$ cat src/rtl/carpark_gate_ctrl.sv
// -----------------------------------------------------------------------------
// carpark_gate_ctrl
//
// Controller for the single shared barrier lane of the car park. It arbitrates
// entry and exit requests for the one barrier, sequences the barrier motor
// through raise / wait-for-passage / lower phases, and keeps the occupancy
// count against a fixed capacity. Clocked from the 100 Hz system clock.
//
// Build option:
//   CARPARK_EXIT_PRIORITY_EN  defined   -> exit always wins a tie in IDLE
//                             undefined -> round-robin on ties (entry first)
//
// Ports:
//   clk          in   system clock
//   rst          in   synchronous reset, active-high
//   req_in       in   entry request (level, held until granted)
//   req_out      in   exit request (level, held until granted)
//   pass         in   vehicle-in-gate-zone sensor (level, synchronous)
//   grant_in     out  one-cycle pulse, entry transaction accepted
//   grant_out    out  one-cycle pulse, exit transaction accepted
//   motor_up     out  raise barrier
//   motor_down   out  lower barrier
//   busy         out  high whenever the controller is not IDLE
//   count        out  current occupancy
//   full         out  count == CAPACITY
//   empty        out  count == 0
//   timeout_err  out  one-cycle pulse, passage wait timed out
// -----------------------------------------------------------------------------
module carpark_gate_ctrl #(
    parameter int CAPACITY     = 16,
    parameter int CNT_W        = 5,
    parameter int OPEN_CYCLES  = 200,
    parameter int CLOSE_CYCLES = 200,
    parameter int PASS_TIMEOUT = 1000
) (
    input  logic             clk,
    input  logic             rst,
    input  logic             req_in,
    input  logic             req_out,
    input  logic             pass,
    output logic             grant_in,
    output logic             grant_out,
    output logic             motor_up,
    output logic             motor_down,
    output logic             busy,
    output logic [CNT_W-1:0] count,
    output logic             full,
    output logic             empty,
    output logic             timeout_err
);

    // One phase counter is shared by all timed states, so size it for the longest.
    localparam int PH_MAX_OC = (OPEN_CYCLES > CLOSE_CYCLES) ? OPEN_CYCLES : CLOSE_CYCLES;
    localparam int PH_MAX    = (PH_MAX_OC > PASS_TIMEOUT) ? PH_MAX_OC : PASS_TIMEOUT;
    localparam int PH_W      = $clog2(PH_MAX + 1);

    localparam logic [PH_W-1:0]  OPEN_LAST  = PH_W'(OPEN_CYCLES - 1);
    localparam logic [PH_W-1:0]  CLOSE_LAST = PH_W'(CLOSE_CYCLES - 1);
    localparam logic [PH_W-1:0]  WAIT_LAST  = PH_W'(PASS_TIMEOUT - 1);
    localparam logic [PH_W-1:0]  PH_ONE     = PH_W'(1);
    localparam logic [CNT_W-1:0] CAP_V      = CNT_W'(CAPACITY);
    localparam logic [CNT_W-1:0] CNT_ONE    = CNT_W'(1);

    typedef enum logic [1:0] {
        S_IDLE,
        S_OPENING,
        S_WAIT_PASS,
        S_CLOSING
    } state_t;

    typedef enum logic {
        DIR_IN  = 1'b0,
        DIR_OUT = 1'b1
    } dir_t;

    state_t           state_q;
    dir_t             dir_q;       // direction of the transaction in progress
`ifndef CARPARK_EXIT_PRIORITY_EN
    dir_t             last_q;      // direction of the most recent grant
`endif
    logic [PH_W-1:0]  phase_q;
    logic             pass_q;      // previous pass sample, for falling-edge detect
    logic             counted_q;   // passage already counted in this transaction
    logic [CNT_W-1:0] count_q;
    logic             full_q;
    logic             empty_q;
    logic             grant_in_q;
    logic             grant_out_q;
    logic             motor_up_q;
    logic             motor_down_q;
    logic             busy_q;
    logic             timeout_q;

    logic             elig_in;
    logic             elig_out;
    logic             pick_in;
    logic             pick_out;
    logic             pass_fall;
    logic [CNT_W-1:0] count_d;

    always_comb begin
        // NOTE: every always_comb output gets a default first so no path can infer a latch.
        count_d   = count_q;
        elig_in   = req_in && !full_q;
        elig_out  = req_out && !empty_q;
`ifdef CARPARK_EXIT_PRIORITY_EN
        pick_out  = elig_out;
`else
        // On a tie, serve the direction that was not served last time.
        pick_out  = elig_out && (!elig_in || (last_q == DIR_IN));
`endif
        pick_in   = elig_in && !pick_out;
        pass_fall = pass_q && !pass;

        // Occupancy after a counted passage, clamped at both ends.
        if (dir_q == DIR_IN) begin
            if (count_q < CAP_V) begin
                count_d = count_q + CNT_ONE;
            end
        end else if (count_q != '0) begin
            count_d = count_q - CNT_ONE;
        end
    end

    // NOTE: state registers use non-blocking assignments so every register samples
    // the pre-edge values regardless of statement order.
    always_ff @(posedge clk) begin
        if (rst) begin
            state_q      <= S_IDLE;
            dir_q        <= DIR_IN;
`ifndef CARPARK_EXIT_PRIORITY_EN
            last_q       <= DIR_OUT;
`endif
            phase_q      <= '0;
            pass_q       <= 1'b0;
            counted_q    <= 1'b0;
            count_q      <= '0;
            full_q       <= 1'b0;
            empty_q      <= 1'b1;
            grant_in_q   <= 1'b0;
            grant_out_q  <= 1'b0;
            motor_up_q   <= 1'b0;
            motor_down_q <= 1'b0;
            busy_q       <= 1'b0;
            timeout_q    <= 1'b0;
        end else begin
            pass_q      <= pass;
            grant_in_q  <= 1'b0;
            grant_out_q <= 1'b0;
            timeout_q   <= 1'b0;

            case (state_q)
                S_IDLE: begin
                    if (pick_in || pick_out) begin
                        state_q     <= S_OPENING;
                        dir_q       <= pick_out ? DIR_OUT : DIR_IN;
`ifndef CARPARK_EXIT_PRIORITY_EN
                        last_q      <= pick_out ? DIR_OUT : DIR_IN;
`endif
                        grant_in_q  <= pick_in;
                        grant_out_q <= pick_out;
                        motor_up_q  <= 1'b1;
                        busy_q      <= 1'b1;
                        phase_q     <= '0;
                    end
                end

                S_OPENING: begin
                    if (phase_q == OPEN_LAST) begin
                        state_q    <= S_WAIT_PASS;
                        motor_up_q <= 1'b0;
                        phase_q    <= '0;
                    end else begin
                        phase_q <= phase_q + PH_ONE;
                    end
                end

                S_WAIT_PASS: begin
                    if (pass_fall) begin
                        // After an obstacle reopen the car was already counted.
                        if (!counted_q) begin
                            count_q <= count_d;
                            full_q  <= (count_d == CAP_V);
                            empty_q <= (count_d == '0);
                        end
                        counted_q    <= 1'b1;
                        state_q      <= S_CLOSING;
                        motor_down_q <= 1'b1;
                        phase_q      <= '0;
                    end else if (phase_q == WAIT_LAST) begin
                        timeout_q    <= 1'b1;
                        state_q      <= S_CLOSING;
                        motor_down_q <= 1'b1;
                        phase_q      <= '0;
                    end else begin
                        phase_q <= phase_q + PH_ONE;
                    end
                end

                S_CLOSING: begin
                    if (pass) begin
                        // Something is under the barrier: go back up.
                        state_q      <= S_OPENING;
                        motor_down_q <= 1'b0;
                        motor_up_q   <= 1'b1;
                        phase_q      <= '0;
                    end else if (phase_q == CLOSE_LAST) begin
                        state_q      <= S_IDLE;
                        motor_down_q <= 1'b0;
                        busy_q       <= 1'b0;
                        counted_q    <= 1'b0;
                        phase_q      <= '0;
                    end else begin
                        phase_q <= phase_q + PH_ONE;
                    end
                end

                default: begin
                    state_q      <= S_IDLE;
                    motor_up_q   <= 1'b0;
                    motor_down_q <= 1'b0;
                    busy_q       <= 1'b0;
                end
            endcase
        end
    end

    assign grant_in    = grant_in_q;
    assign grant_out   = grant_out_q;
    assign motor_up    = motor_up_q;
    assign motor_down  = motor_down_q;
    assign busy        = busy_q;
    assign count       = count_q;
    assign full        = full_q;
    assign empty       = empty_q;
    assign timeout_err = timeout_q;

endmodule

$ cat config.mk
export PLATFORM = asap7
export DESIGN_NAME = carpark_gate_ctrl
export DESIGN_NICKNAME = d
export VERILOG_FILES = /design/src/rtl/carpark_gate_ctrl.sv
export SDC_FILE = /design/constraint.sdc
export NUM_CORES = 1
export LEC_CHECK = 0
export BUFFER_PORTS_ARGS = -buffer_cell BUFx2_ASAP7_75t_R
export CAP_MARGIN = 20
export CORE_MARGIN = 2.5
export CORE_UTILIZATION = 36
export CORNER = TC
export DETAILED_ROUTE_END_ITERATION = 7
export PLACE_DENSITY = 0.54
export SETUP_SLACK_MARGIN = 50.0
export SYNTH_ARGS = -nofsm -noshare
export SYNTH_HDL_FRONTEND = slang
export SYNTH_SLANG_ARGS = --single-unit
$ cat constraint.sdc
# times in ps, capacitances in fF
create_clock -name clk -period 417 [get_ports clk]
set_input_delay 41.7 -clock clk [delete_from_list [all_inputs] [get_ports clk]]
set_output_delay 41.7 -clock clk [all_outputs]
set_load 3 [all_outputs]
==> impl_metrics.toml <==
[worst_setup_path]
required_ps = 456
worstPathArrival_ps = 367
path_max_fanout = 13
path_class = "register to register"
r2r_setup_slack_ps = 89
cp-end-kind = "register"
cp-start-kind = "register"

[power_and_ir_drop]
seq_power_share_pct = 58.5
p_sw_w = 0.0000376
powerDensity_mw_per_mm2 = 5700
combPwrFrac_pct = 10.4
cellLeakagePower_nw = 23.6
internal-power_w = 0.000110
ir_drop_mv = 1.17
switching_share_pct = 25.4
power.share.clock_pct = 31.1

[clock_tree]
cts_resized = 0
htree_levels = 2
clock_path_buffers = 2
postCtsHoldBufs = 0
cts.sinks = 29
clk_pin_slew_ps = 28
worstSkewPairLatency_ps = 49
cts_made_buffers = 5
cts_setup_buffers = 0
cts_root_buf = "BUFx2"
cts_tree = "done"

[synth]
ys_seq_area_share_pct = 36.5
ys_seq_elements = 29
synth_area_um2 = 23.2
syn_inst = 188
syn-num-nets = 193
syn_area_per_cell_um2 = 0.123
synth_warnings = 1
synth_cell_type_count = 31

[routing]
wl_m3_um = 212
postRouteWirelength_um = 451
postRouteAntennaNets = 0
firstDrtPassIters = 2
wl_per_cell_um = 1.73
wl_m2_um = 197
m4_length_um = 31
drt_iter0_drc = 39
vias = 1681
drc = 0
viasPerCell = 6.47

[finish]
final_util_pct = 43.2
fill_cells = 323
n_antenna_cell = 0
layout_common_cells = "DFFHQNx1 (29), INVx1 (25), BUFx2 (23)"
final_common_cell = "DFFHQNx1"
layout-drive-gt1-share_pct = 28.4
fin_area_um2 = 25.9
nets = 209
syn2layout_area_growth_pct = 11.9

[grt]
grt_pass1_vias = 1499
track_usage_pct = 3.32
grt-ovfl-total = 0
grt_pass1_wl_um = 726
grt_max_degree = 14

[sta]
final.setup_skew_ps = 4.44
max_freq_ghz = 3.05
setup_tns_ps = 0
rsz0062_at_grt = "no"
relSlewSlack_pct = 65.4
setup_violations = 0
period_share_pct = 78.6
fin_crit_ps = 328
hold_viol = 0
report.final.slew_viol_count = 0
worstMarginPinSlew_ps = 111

[floorplanning]
coreArea_um2 = 60.0
num_io_pins = 18
fp.dieW_um = 13.0
initial_core_util_pct = 38.6
dieArea_um2 = 170
row_count = 28
die_h_um = 13.0

[placed_design]
place_area_um2 = 25.4
hpwl_um = 346
port_buffers = 17
finalWeightedCongestion = 0.555

[min_path]
hold_path_class = "primary input to register"

[run_status]
outcome = "complete, no violations"

[run]
drv_cap = 0
[final timing paths]
kind                   start          to  cells after the start
hold / removal          pass      pass_q                      2
setup reg to reg       dir_q        full                      6
setup / recovery       dir_q        full                      6
hold reg to reg   motor_down  motor_down                      1
[critical path, stage by stage, from the launching register on]
cell	delay, ps
DFFHQNx1	93
INVx1	46
OR4x1	47
OA211x2	37
AO221x1	34
OR4x1	45
AOI21x1	16
[power by group through the flow]
stage	Sequential, W	Clock [W]	Combinational [W]
floorplan	0.0000891	0	0.0000139
global placement	0.0000900	0	0.0000153
detailed placement	0.0000899	0	0.0000154
CTS	0.0000864	0.0000471	0.0000155
global route	0.0000866	0.0000496	0.0000163
finish	0.0000864	0.0000460	0.0000154
[cell usage after synthesis, drive strengths merged]
cell    count  area (µm²)
DFFHQN     29        8.46
INV        27        1.21
AO21       17        1.50
AND2       12        1.17
NOR2       12        1.05
AND3       10       0.875
NAND2      10       0.875
OR3        10       0.875
OA211       9        1.05
BUF         8       0.671
AOI21       7       0.816
OR4         6       0.612
AND4        4       0.408
AO221       3       0.437
OA21        3       0.306
OR5         3       0.350
XOR2        3       0.481
AND5        2       0.233
AO22        2       0.262
AOI211      2       0.350
AOI22       2       0.292
OR2         2       0.175
XNOR2       2       0.321
AO32        1       0.117
NAND3       1       0.160
OAI21       1       0.117
[logic make-up (layout without fill, tap and decap cells)]
group | Yosys count | after routing | share of synthesized area (%)
AOI/OAI and AO/OA | 47 | 47 | 22.7
xor gates and xnor gates | 5 | 5 | 3.46
DFF | 29 | 29 | 36.5
buffers and inverters | 35 | 51 | 8.12
and+or+nand+nor | 72 | 72 | 29.3
[layer usage]
metal | vias up | part of all wire (%) | track usage (%)
M5 | 0 | 2.2 | 0.825
M7 | - | 0 | 0
M6 | 0 | 0 | 0
M3 | 81 | 47 | 6.38
M4 | 17 | 6.9 | 1.41
M1 | 685 | - | -
M2 | 898 | 44 | 7.45
[metrics by stage]
stage / total power [W] / cells / hold slack, ps / setup slack (ps)
after floorplan: 0.000103 / 188 / 48.8 / 122
after global placement: 0.000105 / 253 / 58.6 / 96.2
after detailed placement: 0.000105 / 253 / 59.7 / 88.0
after CTS: 0.000149 / 260 / 17.5 / 91.1
after global routing: 0.000152 / 260 / 16.5 / 79.0
final: 0.000148 / 260 / 19.6 / 89.2
[area by class of cell]
cell class                      instances  area (µm²)  area share [%]
Clock buffer                            7       0.554            2.14
Inverter                               27        1.21            4.67
Multi-Input combinational cell        124        12.8            49.5
Sequential cell                        29        8.46            32.6
Tap cell                               56        1.63            6.30
Timing Repair Buffer                   17        1.24            4.78
[flip-flops by register name, summed over array words and instances, names as in the netlist]
name / cells
pass_q: 1
grant_out: 1
busy: 1
full: 1
dir_q: 1
count: 5
last_q: 1
phase_q: 10
motor_down: 1
state_q: 2
empty: 1
grant_in: 1
counted_q: 1
motor_up: 1
timeout_err: 1
Power figures use the tool's default switching activity.
